[config.mk]
export PLATFORM = asap7
export DESIGN_NAME = sdram_arbiter
export DESIGN_NICKNAME = d
export VERILOG_FILES = /design/src/rtl/sdram_pkg.sv /design/src/rtl/arb_starve_cnt.sv /design/src/rtl/sdram_arbiter.sv
export SDC_FILE = /design/constraint.sdc
export NUM_CORES = 1
export LEC_CHECK = 0
export BUFFER_PORTS_ARGS = -buffer_cell BUFx2_ASAP7_75t_R
export CORE_UTILIZATION = 33
export CORNER = WC
export CTS_CLUSTER_DIAMETER = 50
export DETAILED_ROUTE_END_ITERATION = 8
export PLACE_DENSITY = 0.84
export SETUP_SLACK_MARGIN = 20.0
export SLEW_MARGIN = 20
export SYNTH_ARGS = -nofsm -noshare
export SYNTH_HDL_FRONTEND = slang
export SYNTH_HIERARCHICAL = 1
export SYNTH_MINIMUM_KEEP_SIZE = 0
export SYNTH_SLANG_ARGS = --single-unit
export TNS_END_PERCENT = 10
[constraint.sdc]
# times in ps, capacitances in fF
create_clock -name cache_clk -period 805 [get_ports cache_clk]
set_input_delay 80.5 -clock cache_clk [delete_from_list [all_inputs] [get_ports cache_clk]]
set_output_delay 80.5 -clock cache_clk [all_outputs]
set_load 1 [all_outputs]
[src/rtl/sdram_pkg.sv]
// Shared definitions for the SDRAM arbiter: FSM encoding, owner codes, default widths.
package sdram_pkg;

  typedef enum logic [1:0] {
    ST_IDLE  = 2'd0,
    ST_REQ   = 2'd1,
    ST_BURST = 2'd2
  } arb_state_t;

  localparam logic OWNER_VIDEO = 1'b0;
  localparam logic OWNER_MMU   = 1'b1;

  localparam int unsigned DEF_ADDR_W     = 32;
  localparam int unsigned DEF_DATA_W     = 16;
  localparam int unsigned DEF_STARVE_MAX = 4;

endpackage

[src/rtl/arb_starve_cnt.sv]
// Saturating count of video grants that were made while the MMU was waiting.
// Instantiated by sdram_arbiter only when SDRAM_ARB_FAIRNESS_EN is defined.
module arb_starve_cnt #(
  parameter int unsigned STARVE_MAX = 4
) (
  input  logic cache_clk,
  input  logic reset,
  input  logic inc,
  input  logic clr,
  output logic starved_c
);

  localparam int unsigned CNT_W = (STARVE_MAX < 1) ? 1 : $clog2(STARVE_MAX + 1);

  logic [CNT_W-1:0] count;

  assign starved_c = (count >= CNT_W'(STARVE_MAX));

  // Count video wins over a waiting MMU; an MMU grant wipes the history.
  always_ff @(posedge cache_clk) begin
    if (!reset) begin
      count <= '0;
    end else if (clr) begin
      count <= '0;
    end else if (inc && !starved_c) begin
      count <= count + CNT_W'(1);
    end
  end

endmodule

[src/rtl/sdram_arbiter.sv]
// Two-master (video read / MMU read-write) arbiter in front of an SDRAM controller.
// Video has priority; define SDRAM_ARB_FAIRNESS_EN to let the MMU through after
// STARVE_MAX consecutive video grants that kept it waiting.
module sdram_arbiter
  import sdram_pkg::*;
#(
  parameter int unsigned ADDR_W     = DEF_ADDR_W,
  parameter int unsigned DATA_W     = DEF_DATA_W,
  parameter int unsigned STARVE_MAX = DEF_STARVE_MAX
) (
  input  logic              cache_clk,
  input  logic              reset,
  input  logic [ADDR_W-1:0] v_address,
  input  logic              v_rw_req,
  input  logic              v_burst_len,
  output logic              v_bursting,
  input  logic [ADDR_W-1:0] m_address,
  input  logic              m_rw_req,
  input  logic              m_rw,
  input  logic [DATA_W-1:0] m_write_data,
  input  logic              m_burst_len,
  output logic              m_bursting,
  output logic [ADDR_W-1:0] sd_address,
  output logic              sd_rw_req,
  output logic              sd_rw,
  output logic [DATA_W-1:0] sd_write_data,
  output logic              sd_burst_len,
  input  logic              sd_bursting,
  output logic              owner
);

  arb_state_t state;
  logic       owner_req_c;
  logic       starved_c;
  logic       grant_video_c;
  logic       grant_mmu_c;

  assign owner_req_c   = (owner == OWNER_MMU) ? m_rw_req : v_rw_req;
  assign grant_video_c = v_rw_req && !(starved_c && m_rw_req);
  assign grant_mmu_c   = m_rw_req && !grant_video_c;

`ifdef SDRAM_ARB_FAIRNESS_EN
  logic starve_inc_c;
  logic starve_clr_c;

  assign starve_inc_c = (state == ST_IDLE) && grant_video_c && m_rw_req;
  assign starve_clr_c = (state == ST_IDLE) && grant_mmu_c;

  arb_starve_cnt #(
    .STARVE_MAX (STARVE_MAX)
  ) u_starve (
    .cache_clk (cache_clk),
    .reset     (reset),
    .inc       (starve_inc_c),
    .clr       (starve_clr_c),
    .starved_c (starved_c)
  );
`else
  logic unused_starve_max;

  assign starved_c         = 1'b0;
  assign unused_starve_max = ^32'(STARVE_MAX);
`endif

  // Controller-side mux follows the owner register only, never the live requests.
  assign sd_address    = (owner == OWNER_MMU) ? m_address : v_address;
  assign sd_rw         = (owner == OWNER_MMU) & m_rw;
  assign sd_burst_len  = (owner == OWNER_MMU) ? m_burst_len : v_burst_len;
  assign sd_write_data = m_write_data;

  // Data-phase indicator steered to whichever master owns the bus.
  assign v_bursting = sd_bursting & (owner == OWNER_VIDEO);
  assign m_bursting = sd_bursting & (owner == OWNER_MMU);

  // Arbitration FSM: owner only moves in IDLE; a transaction ends on abort or burst end.
  always_ff @(posedge cache_clk) begin
    if (!reset) begin
      state     <= ST_IDLE;
      owner     <= OWNER_VIDEO;
      sd_rw_req <= 1'b0;
    end else begin
      case (state)
        ST_IDLE: begin
          if (grant_video_c) begin
            owner     <= OWNER_VIDEO;
            sd_rw_req <= 1'b1;
            state     <= ST_REQ;
          end else if (grant_mmu_c) begin
            owner     <= OWNER_MMU;
            sd_rw_req <= 1'b1;
            state     <= ST_REQ;
          end else begin
            sd_rw_req <= 1'b0;
          end
        end
        ST_REQ: begin
          sd_rw_req <= owner_req_c;
          if (sd_bursting) begin
            state <= ST_BURST;
          end else if (!owner_req_c) begin
            state <= ST_IDLE;
          end
        end
        ST_BURST: begin
          if (!sd_bursting) begin
            sd_rw_req <= 1'b0;
            state     <= ST_IDLE;
          end else begin
            sd_rw_req <= owner_req_c;
          end
        end
        default: begin
          sd_rw_req <= 1'b0;
          state     <= ST_IDLE;
        end
      endcase
    end
  end

endmodule

**After elaboration in Yosys (flattened, before gate mapping)**

Index checks and enable logic that the tools add are counted.

- Register bits: 4
- Bits of input ports: 88
- Output and inout port bits: 54
- Logic and storage cells: 33

- Equality and inequality tests: 5
- Multiplexer cells: 15
- Bitwise operators: 4
- Reduce and logical (&&, ||, !) cells: 6

Operators with widths:

| kind | count |
|---|---|
| 32-bit 2-to-1 mux | 1 |
| 2-bit 2-to-1 mux | 5 |
| 1-bit 2-to-1 mux | 7 |
| 3-bit != test, second input constant | 2 |
| 2-bit one-hot mux with 3 select lines | 1 |
| 1-bit bitwise AND | 3 |
| 1-bit one-hot mux with 3 select lines | 1 |
| 3-bit AND reduction | 1 |
| 2-bit by 1-bit == test with 1-bit output, second input constant | 1 |
| 2-bit == test, second input constant | 1 |
| 2-bit logical NOT | 1 |
| 2-bit != test, second input constant | 1 |
| 2-bit AND reduction | 1 |
| 2-bit nonzero test | 1 |
| 1-bit logical AND | 1 |
| 1-bit logical NOT | 1 |
| 1-bit NOT | 1 |

**Logic depth before layout (Yosys ltp)**

Gate-level depths: netlist of the first run.

- Depth in word-level cells: 5
- Depth in mapped cells: 5
- Depth with buffers taken out: 4

**Worst setup path before layout of the first run**

OpenSTA, ideal clock, no wires.

- Path kind: reg-to-output
- Start: reg owner
- End: out sd_address[10]
- Arrival time: 234.8 ps
- Required time: 724.5 ps
- Setup slack: 489.7 ps
- Stages on the path, launching flop included: 5
- Path buffers: 2
- Path through: DFFHQNx1 -> INVx2 -> BUFx6f -> BUFx3 -> AO21x1

- Cells in the longest elaborated chain, start to end: 1

Ends and longest elaborated chain:

| item | RTL line | RTL |
|---|---|---|
| start: declaration | sdram_arbiter.sv:29 | `output logic owner` |
| start signal: assignment | sdram_arbiter.sv:79 | `owner <= OWNER_VIDEO;` |
| start signal: assignment | sdram_arbiter.sv:85 | `owner <= OWNER_VIDEO;` |
| start signal: assignment | sdram_arbiter.sv:89 | `owner <= OWNER_MMU;` |
| 32-bit 2-to-1 mux | sdram_arbiter.sv:66 | `assign sd_address = (owner == OWNER_MMU) ? m_address : v_address;` |
| end: declaration | sdram_arbiter.sv:23 | `output logic [ADDR_W-1:0] sd_address,` |

No other way between the ends.

**Final worst setup path of the first run**

- Start: reg owner
- End: out sd_address[28]

The elaborated chain is that of the path after synthesis.

==> results of run 1 <==
## synthesized netlist by cell type, drive strengths merged
| cell type | instances | share of area [%] |
|---|---|---|
| AND2 | 38 | 30 |
| AO21 | 35 | 27 |
| BUF | 26 | 20 |
| AND3 | 4 | 3.3 |
| DFFHQN | 4 | 10 |
| INV | 4 | 1.7 |
| OA211 | 3 | 3.1 |
| OA21 | 3 | 2.7 |
| NOR2 | 2 | 1.6 |
## stage by stage
step | hold slack [ps] | utilization [%] | worst slack (ps) | cells | power, mW
2_1_floorplan | 85.5 | - | 490 | 119 | 0.0199
6_report | 65.2 | 56.2 | 382 | 248 | 0.0321
4_1_cts | 65.4 | 56.2 | 377 | 248 | 0.0324
5_1_grt | 63.2 | 56.2 | 362 | 248 | 0.0337
3_5_place_dp | 105 | 55.5 | 434 | 245 | 0.0277
3_3_place_gp | 104 | 55.5 | 437 | 245 | 0.0275
## cells by family (layout without fill, tap and decap cells)
family                 count (synthesis)  after routing  share of synthesized area, %
buffers and inverters                 30            117                          21.6
flip-flops                             4              4                          10.5
AND/OR/NAND/NOR                       44             44                          34.6
AO/OA/AOI/OAI                         41             41                          33.3
## final cells by class
type | instances | area (sq um) | share of cell area (%)
repair buffers | 110 | 8.02 | 43.6
multi-input cells | 85 | 7.58 | 41.2
well taps | 42 | 1.22 | 6.66
flip-flops and latches | 4 | 1.17 | 6.34
clock buffers | 3 | 0.219 | 1.19
inverters | 4 | 0.190 | 1.03
## registers in the layout (all words and copies together) (netlist names)
register / count
state: 2
owner: 1
sd_rw_req: 1
## where the power goes
| group | internal, mW | switching, mW |
|---|---|---|
| clock network | 0.00292 | 0.00181 |
| registers | 0.00522 | 0.000419 |
| logic | 0.0140 | 0.00744 |
| total | 0.0222 | 0.00968 |
## how the worst min path moves through the flow
stage,to,slack (ps)
floorplan,sd_rw_req$_SDFF_PN0_,85
global placement,state[0]$_SDFFE_PN0P_,104
detailed placement,state[0]$_SDFFE_PN0P_,105
CTS,sd_rw_req$_SDFF_PN0_,65
global route,sd_rw_req$_SDFF_PN0_,63
finish,sd_rw_req$_SDFF_PN0_,65
## per-layer routing
metal | global-route usage (%) | routed length [um]
M6 | 0.322 | 1
M7 | 0 | 0
M5 | 4.32 | 45
M2 | 13.2 | 105
M4 | 5.14 | 80
M3 | 10.8 | 116
## placed cells by master, fill, tap and decap left out
cell	count
INVx1	3
OA21x2	3
BUFx2	113
AO21x1	35
AND3x1	3
INVx2	1
AND3x2	1
DFFHQNx1	4
OA211x2	3
NOR2x1	2
AND2x2	38
==> metrics.md, run 1 <==
| Metric | Value |
|---|---|
| Crit Path Category | register to output port |
| Highest Clock Rate | roughly 2400 MHz |
| Starting DRT DRC Count | 8 |
| Max Slew Vio Count | 0 |
| Hold-fix buffers, CTS | 0 |
| Total grt overflow | 0 |
| Worst vdd ir | slightly above 0.9 mV |
| Placed cell area | ~18 sq um |
| Fin crit period | approximately 420 ps |
| Clock slew at reported path FFs | roughly 15 ps |
| Maxcap violations | 0 |
| Syn-to-layout area delta | 65.0% |
| Clk Latency, worst-skew pair | ~50 ps |
| Worst Max-Slew Pin Slew | approximately 180 ps |
| First-pass GRT wire length | approximately 530 um |
| Crit-path leading delay family | buffers and inverters |
| Final setup fails | 0 |
| Initial core utilization | approximately a third |
| FILL cells | 205 |
| CTS Buf Count | 3 |
| DP HPWL | 308 um |
| CP peak stage delay | ~83 ps |
| Setup Skew | about 1.8 ps |
| Syn. warnings | 32 |
| Site Rows | 21 |
| Clock buffer depth | 2 |
| CTS sink cnt | 4 |
| Count of final hold-check violations | 0 |
| Hold path cells | 2 |
| Post-CTS sizing | 0 |
| Critical path required time | 725 ps |
| Reg2reg end | state[0]$_SDFFE_PN0P_ |
| Root buffer selected by CTS | BUFx2 |
| RSZ-0062 raised after global routing | no |
| CP Depth | 4 |
| Worst Path Max Fanout | 35 |
| Worst setup startpoint | owner$_SDFFE_PN0P_ |
| Routability Congestion | ~0.52 |
| Post-CTS Setup Inserts | 0 |
| Status | finished, final reports clean |
| # DRC | 0 |
| DRT antenna net count | 0 |
| N_diodes | 0 |
| Die ar. | 61.0 sq um |
| # IOs | 142 |
| Seq/Total Area, Yosys | a little over a tenth |
| Hold path startpoint | reset |
| Post-Syn Area | about 11 sq um |
| Reg2Reg Depth | 5 |
| Critical path's most frequent cell | BUFx2 |
| Average vias per placed instance | between 5 and 6 |
| PwrDens | 1740 mW/mm^2 |
| CTS tree | built |
| CP Launch Type | register |
| Reg2reg start | owner$_SDFFE_PN0P_ |
| Synthesis-stage register bit count | 4 |
| H-Tree Depth | 1 |
| Nets | 296 |
| Die Ht | 7.81 um |
| Post-route cell area | roughly 18 sq um |
| Critical path buffer and inverter count | 2 |
| Largest net degree at the start of global routing | 39 |
| Crit path to | sd_address[28] |
| Final period util | between 50% and 60% |
| GRT Total Usage | about 6.7% |
| Port Buf Inserts | roughly 110 |
| Gate Count Post-Synth | around 120 |
| Synth unique cells | 13 |
| Worst EP arrival | ~340 ps |
| Avg Cell Area, Syn | 0.0937 sq um |
| Vias in the first global route | roughly 1.3k |
| R2R Setup Slk | about 460 ps |
| Avg WL per Cell | ~1.4 um |
| 1st-pass router iterations | 2 |
| Post-Syn Nets | between 200 and 250 |
| Via count | 1,320 |
| CP Capture Type | output port |
| Slowest-stage cell, CP | DFFHQNx1 |
| Leak pwr | 216 nW |
| Core Area | 32.8 sq um |
| Final setup TNS | 0 ps |
| Total wire length | between 300 and 400 um |
| Share of cells above drive strength 1 | 77.2% |
| Slew HR | a little over two fifths |
| Hold Crit Class | input port to register |
| Die width | 7.81 um |
| CP Cell Sequence | BUFx2 -> AND2x2 -> AO21x1 -> BUFx2 |
(Power assumes the default switching activity.)
==> inputs of run 2 (changes only) <==
--- a/config.mk
+++ b/config.mk
@@ -5,12 +5,13 @@
 export SDC_FILE = /design/constraint.sdc
 export NUM_CORES = 1
 export LEC_CHECK = 0
+export ABC_AREA = 1
 export BUFFER_PORTS_ARGS = -buffer_cell BUFx2_ASAP7_75t_R
-export CORE_UTILIZATION = 33
+export CORE_UTILIZATION = 28
 export CORNER = WC
 export CTS_CLUSTER_DIAMETER = 50
 export DETAILED_ROUTE_END_ITERATION = 8
-export PLACE_DENSITY = 0.84
+export PLACE_DENSITY = 0.74
 export SETUP_SLACK_MARGIN = 20.0
 export SLEW_MARGIN = 20
 export SYNTH_ARGS = -nofsm -noshare
==> constraint.sdc (replaced) <==
# times in ps, capacitances in fF
create_clock -name cache_clk -period 360 [get_ports cache_clk]
set_input_delay 36 -clock cache_clk [delete_from_list [all_inputs] [get_ports cache_clk]]
set_output_delay 36 -clock cache_clk [all_outputs]
set_load 1 [all_outputs]
==> run 2 against run 1 <==
Critical path depth did not move. Hold slack worse by 52 ps. Sequential share of layout area down 0.28 points. Via count is 2.7% higher. Non-clock buffer count up 2. Clock skew up 1.4 ps. Flip-flop and latch count did not move. Routed wire length grew 9.2%. Die area rose by 17%. Total power rose to 2.6 times the previous value. Cell area is 5.9% higher.
==> metrics.md, run 2 <==
| Metric | Value |
|---|---|
| Status | finished, final reports clean |
| Synthesis-stage register bit count | 4 (unchanged) |
| Die width | 8.44 um (+8.1%) |
| Fin crit period | 341 ps |
| Internal | 0.0556 mW (+150%) |
| M4 wire len | 62 um (-23%) |
| Avg WL per Cell | 1.48 um (+4.9%) |
| Largest net degree at the start of global routing | 37 (-5.1%) |
| CTS Buf Count | 3 (unchanged) |
| Count of final hold-check violations | 0 (unchanged) |
| Total wire length | 381 um (+9.2%) |
| M3 wire len | 138 um (+19%) |
| Hold-fix buffers, CTS | 0 (unchanged) |
| Reg2reg end | sd_rw_req$_SDFF_PN0_ |
| Clock slew at reported path FFs | 18 ps (+3 ps) |
| Total grt overflow | 0 (unchanged) |
| Worst Max-Slew Pin Slew | 66.8 ps (-117 ps) |
| Crit Path Category | register to output port |
| First-pass GRT wire length | 555 um (+4.3%) |
| Count leader, synth | AND2x2 |
| Area share of the largest cell type after synthesis | 27.9% (-1.9 points) |
| Worst vdd ir | 1.16 mV (+27%) |
| PwrDens | 4250 mW/mm^2 (+140%) |
| Yosys top cell by area | AND2x2 |
| FILL cells | 253 (+23%) |
| Final setup TNS | 0 ps (unchanged) |
| Synth top cells by count | AND2x2 (37), AO21x1 (33), BUFx2 (17) |
| Worst setup startpoint | owner$_SDFFE_PN0P_ |
| Placed cell area | 18.8 sq um (+3.2%) |
| GRT Total Usage | 6.17% (-0.52 points) |
| CP Cell Sequence | BUFx6f -> AND2x2 -> AO21x2 -> BUFx2 |
| R2R Setup Slk | 79 ps (-379 ps) |
| Die Ht | 8.44 um (+8.1%) |
| Worst EP arrival | 305 ps (-37 ps) |
| Share of cells above drive strength 1 | 75.5% (-1.7 points) |
| Starting DRT DRC Count | 3 (-5) |
| Largest register FFs | 2 (unchanged) |
| Seq pwr share | 15.4% (-2.2 points) |
| Most frequent cells in the layout | BUFx2 (114), AND2x2 (37), AO21x1 (33) |
| Slowest-stage cell, CP | DFFHQNx2 |
| Via count | 1,356 (+2.7%) |
| M2 Wirelength | 116 um (+10%) |
| Nets | 301 (+1.7%) |
| # DRC | 0 (unchanged) |
| Final setup fails | 0 (unchanged) |
| Routability Congestion | 0.498 (-4.9%) |
| Seq/Total Area, Yosys | 10.0% (-0.42 points) |
| Critical path required time | 324 ps (-401 ps) |
| Most common cell after layout, fill and taps aside | BUFx2 |
| Initial core utilization | 29.4% (-4.7 points) |
| DRT antenna net count | 0 (unchanged) |
| Slew HR | 79.1% (+36 points) |
| RSZ-0062 raised after global routing | yes |
| Setup Skew | 3.17 ps (+1.42 ps) |
| Largest cells by area after synthesis | AND2x2 (28%), AO21x1 (25%), BUFx2 (11%), DFFHQNx1 (10%), BUFx12f (6.8%) |
| Syn. warnings | 32 (unchanged) |
| Average vias per placed instance | 5.26 (-1.3%) |
| CP Capture Type | output port |
| Final period util | 94.8% |
| Dpl cells | 252 (+2.9%) |
| Root buffer selected by CTS | BUFx2 |
| CTS sink cnt | 4 (unchanged) |
| Die ar. | 71.3 sq um (+17%) |
| Reg2Reg Depth | 6 (+1) |
| Vias in the first global route | 1,381 (+9.1%) |
| Core Area | 39.6 sq um (+21%) |
| 1st-pass router iterations | 3 (+1) |
| Hold Crit Class | input port to register |
| Main synth FF type | DFFHQNx1 |
| Maxcap violations | 0 (unchanged) |
| CTS tree | built |
| Site Rows | 23 (+9.5%) |
| Reg with most FFs | state |
| N_diodes | 0 (unchanged) |
| Psw | 0.0271 mW (+180%) |
| Reg2reg start | owner$_SDFFE_PN0P_ |
| Clock buffer depth | 2 (unchanged) |
| Clock Power Share | 16.1% (+1.3 points) |
| Ys async rst share | 0% (unchanged) |
| Post-route cell area | 19.5 sq um (+5.9%) |
| Final Instance Count excl. Fillers | 258 (+4.0%) |
| DP HPWL | 327 um (+6.0%) |
| Sw Ratio | 32.6% (+2.5 points) |
| H-Tree Depth | 1 (unchanged) |
| Post-Syn Area | 11.6 sq um (+4.2%) |
| Worst Path Max Fanout | 18 (-49%) |
| Gate Count Post-Synth | 118 (-0.84%) |
| CP peak stage delay | 103 ps (+20 ps) |
| Synth unique cells | 17 (+4) |
| Avg Cell Area, Syn | 0.0985 sq um (+5.1%) |
| Crit path to | sd_address[23] |
| Leak pwr | 233 nW (+7.7%) |
| Syn-to-layout area delta | 67.6% |
| Logic pwr share | 68.6% (+1.0 points) |
| Clk Latency, worst-skew pair | 52 ps (+2 ps) |
| CP Launch Type | register |
| Port Buf Inserts | 109 (unchanged) |
| Post-Syn Nets | 206 (-0.48%) |
| Highest Clock Rate | 2930 MHz |
| # IOs | 142 (unchanged) |
| Largest registers | state: 2 flops, owner: 1 flops, sd_rw_req: 1 flops |
| Max Slew Vio Count | 0 (unchanged) |
-- run 2: cell count changes after synthesis, moves of 3 or more --
cell | previous run | this run
BUFx12f | 0 | 3
BUFx6f | 4 | 0
BUFx2 | 20 | 17
NAND2x1 | 0 | 3
AOI21x1 | 0 | 3
OA211x2 | 3 | 0
-- run 2: cells by family (layout without fill, tap and decap cells) --
logic type	Yosys count	in the layout	synth area share (%)
AND/OR/NAND/NOR	46	46	35.6
flip-flops	4	4	10.0
buffers and inverters	28	122	22.7
AO/OA/AOI/OAI	40	40	31.6
-- run 2: cell type report --
class                           count  area [sq um]  share of cell area (%)
Multi-Input combinational cell     86          7.81                    40.1
Clock buffer                        4         0.292                    1.50
Tap cell                           46          1.34                    6.89
Inverter                            5         0.321                    1.65
Timing Repair inverter              1         0.102                   0.524
Sequential cell                     4          1.18                    6.06
Timing Repair Buffer              112          8.43                    43.3
-- run 2: layer usage --
layer	vias to the layer above	track usage, %	part of all wire [%]
M1	555	-	-
M2	580	11.5	30
M3	125	10.0	36
M4	84	3.84	16
M5	12	5.42	16
M6	0	0.468	0.52
M7	-	0	0
-- run 2: worst min-delay path by stage --
stage	cells after the start	end	slack, ps	startpoint
floorplan	1	state[1]$_SDFFE_PN0P_	41	reset
global placement	2	state[1]$_SDFFE_PN0P_	70	reset
detailed placement	2	state[1]$_SDFFE_PN0P_	71	reset
CTS	2	state[1]$_SDFFE_PN0P_	12	reset
global route	2	state[1]$_SDFFE_PN0P_	8	reset
finish	2	state[1]$_SDFFE_PN0P_	13	reset
-- run 2: stage by stage --
step,setup WS [ps],power (mW),util [%],hold slack (ps)
2_1_floorplan,98.8,0.0505,-,41.0
3_3_place_gp,55.2,0.0680,47.4,70.2
3_5_place_dp,54.7,0.0682,47.4,71.1
4_1_cts,14.0,0.0818,48.3,11.9
5_1_grt,11.2,0.0870,49.2,8.11
6_report,18.8,0.0829,49.2,13.4
-- run 2: critical path: cells and delay by family (launching register included) --
| kind | cells | cell delay, ps |
|---|---|---|
| buffers and inverters | 2 | 76 |
| AND/OR/NAND/NOR | 1 | 36 |
| AO/OA/AOI/OAI | 1 | 37 |
| flip-flops | 1 | 103 |
-- run 2: power groups by stage --
stage	Combinational, mW	Clock [mW]	Sequential, mW
3_5_place_dp	0.0554	0	0.0128
6_report	0.0568	0.0133	0.0127
3_3_place_gp	0.0552	0	0.0127
5_1_grt	0.0598	0.0144	0.0128
4_1_cts	0.0557	0.0136	0.0126
2_1_floorplan	0.0377	0	0.0127
-- run 2: what timing repair did --
action | CTS | global route
setup buffers | 0 | 1
endpoints found under the setup margin | 34 | 34
cloned | 0 | 1
resized for setup | 2 | 6
==> inputs of run 3 (changes only) <==
--- a/config.mk
+++ b/config.mk
@@ -9,6 +9,7 @@
 export BUFFER_PORTS_ARGS = -buffer_cell BUFx2_ASAP7_75t_R
 export CORE_UTILIZATION = 28
 export CORNER = WC
+export CTS_BUF_LIST = BUFx8_ASAP7_75t_R BUFx16f_ASAP7_75t_R
 export CTS_CLUSTER_DIAMETER = 50
 export DETAILED_ROUTE_END_ITERATION = 8
 export PLACE_DENSITY = 0.74
==> run 3 against run 2 <==
Combinational power about the same. Register-to-register slack about the same. Flip-flop and latch count unchanged. Largest power group unchanged. Highest routed layer unchanged.
==> metrics.md, run 3 (same netlist as run 2, synthesis figures left out) <==
| Metric | Value |
|---|---|
| Status | finished, final reports clean |
| Hold-fix buffers, CTS | 0 (unchanged) |
| Worst setup startpoint | owner$_SDFFE_PN0P_ |
| Clk Latency, worst-skew pair | 58 ps (+6 ps) |
| Die width | 8.44 um (unchanged) |
| Clock buffer depth | 2 (unchanged) |
| RSZ-0062 raised after global routing | yes |
| Critical path required time | 324 ps (about the same) |
| # IOs | 142 (unchanged) |
| CP Cell Sequence | BUFx6f -> AND2x2 -> AO21x2 -> BUFx2 |
| Hold path startpoint | reset |
| Largest net degree at the start of global routing | 22 (-41%) |
| First-pass GRT wire length | 570 um (+2.7%) |
| CP Launch Type | register |
| Highest Clock Rate | 2900 MHz (-0.91%) |
| Total grt overflow | 0 (unchanged) |
| CTS sink cnt | 4 (unchanged) |
| Site Rows | 23 (unchanged) |
| Final setup TNS | 0 ps (unchanged) |
| Post-route cell area | 19.8 sq um (+1.8%) |
| Maxcap violations | 0 (unchanged) |
| CP peak stage delay | 102 ps (about the same) |
| Root buffer selected by CTS | BUFx8 |
| Reg2reg start | owner$_SDFFE_PN0P_ |
| Avg WL per Cell | 1.46 um (-1.2%) |
| Setup Skew | 1.18 ps (-1.99 ps) |
| FILL cells | 254 (+0.40%) |
| Worst vdd ir | 1.58 mV (+35%) |
| Hold Crit Class | input port to register |
| Largest register FFs | 2 (unchanged) |
| Initial core utilization | 29.4% (unchanged) |
| DP HPWL | 327 um (unchanged) |
| Final setup fails | 0 (unchanged) |
| GRT Total Usage | 6.26% (+0.094 points) |
| Largest registers | state: 2 flops, owner: 1 flops, sd_rw_req: 1 flops |
| Core Area | 39.6 sq um (unchanged) |
| Clock slew at reported path FFs | 14 ps (-4 ps) |
| Slew HR | 79.2% (about the same) |
| Vias in the first global route | 1,414 (+2.4%) |
| Count of final hold-check violations | 0 (unchanged) |
| Fin crit period | 344 ps (+3.13 ps) |
| Port Buf Inserts | 109 (unchanged) |
| Final period util | 95.6% (+0.87 points) |
| Worst EP arrival | 308 ps (+3 ps) |
| Via count | 1,347 (-0.66%) |
| Slowest-stage cell, CP | DFFHQNx2 |
| DRT antenna net count | 0 (unchanged) |
| Share of cells above drive strength 1 | 75.1% (-0.35 points) |
| N_diodes | 0 (unchanged) |
| PwrDens | 4920 mW/mm^2 (+16%) |
| Die Ht | 8.44 um (unchanged) |
| Routability Congestion | 0.498 (unchanged) |
| CTS Buf Count | 3 (unchanged) |
| CTS tree | built |
| 1st-pass router iterations | 3 (unchanged) |
| Crit Path Category | register to output port |
| Worst Max-Slew Pin Slew | 66.7 ps (-0.0703 ps) |
| Syn-to-layout area delta | 70.6% |
| Average vias per placed instance | 5.20 (-1.0%) |
| Starting DRT DRC Count | 7 (+4) |
| Placed cell area | 18.8 sq um (unchanged) |
| R2R Setup Slk | 80 ps (about the same) |
| Worst Path Max Fanout | 18 (unchanged) |
| # DRC | 0 (unchanged) |
| Reg with most FFs | state |
| Max Slew Vio Count | 0 (unchanged) |
| Total wire length | 378 um (-0.79%) |
| Nets | 302 (+0.33%) |
| Most common cell after layout, fill and taps aside | BUFx2 |
| CP Capture Type | output port |
| H-Tree Depth | 1 (unchanged) |
| Leak pwr | 240 nW (+3.2%) |
| Most frequent cells in the layout | BUFx2 (111), AND2x2 (37), AO21x1 (33) |
| Die ar. | 71.3 sq um (unchanged) |
[run 3: cell types whose count changed in the layout (fill, tap and decap cells not counted)]
cell	previous run	this run
INVx1	4	5
BUFx2	114	111
BUFx8	0	3
[run 3: metal layers]
layer	vias up	wire (um)	part of all wire (%)	GRT usage, %
M7	-	0	0	0
M6	0	2	0.53	0.468
M5	12	58	15	4.79
M4	79	62	16	3.90
M3	128	139	37	11.0
M2	571	115	30	11.4
M1	557	-	-	-
[run 3: power breakdown]
part / internal (mW) / total (mW) / switching [mW] / leakage, nW
logic: 0.0353 / 0.0570 / 0.0214 / 218
clock network: 0.0224 / 0.0278 / 0.00540 / 10.3
registers: 0.0119 / 0.0127 / 0.000878 / 11.8
total: 0.0695 / 0.0975 / 0.0277 / 240
[run 3: worst paths after layout]
check,cells past startpoint,end
min reg2reg,3,sd_rw_req$_SDFF_PN0_
min,2,state[1]$_SDFFE_PN0P_
max reg2reg,6,sd_rw_req$_SDFF_PN0_
max,4,sd_address[23]
[run 3: layout make-up]
class                      count  area [sq um]  share of cell area (%)
tap                           46          1.34                    6.76
multi-input combinational     86          7.81                    39.4
sequential                     4          1.18                    5.96
timing repair inverter         1         0.102                   0.515
clock inverter                 1        0.0437                   0.221
timing repair buffer         113          8.50                    42.9
clock buffer                   3         0.525                    2.65
inverter                       5         0.321                    1.62
[run 3: through the flow]
stage | hold WS [ps] | std cells | setup WS [ps] | utilization (%) | power, mW
final | 8.92 | 259 | 15.7 | 50.1 | 0.0975
after global routing | 8.49 | 259 | 9.54 | 50.1 | 0.101
after CTS | 9.12 | 257 | 15.2 | 49.4 | 0.0973
after detailed placement | 71.1 | 252 | 54.7 | 47.4 | 0.0682
after global placement | 70.2 | 252 | 55.2 | 47.4 | 0.0680
after floorplan | 41.0 | 118 | 98.8 | - | 0.0505
[run 3: repair_timing]
item	4_1_cts	5_1_grt
gates cloned	1	0
setup endpoints to repair	34	28
setup buffers	0	2
gates resized for setup	7	1
[run 3: critical path: cells and delay by family, from the launching register on]
kind,cells,cell delay [ps]
DFF,1,102
buffers and inverters,2,75
AOI/OAI and AO/OA,1,37
and+or+nand+nor,1,35
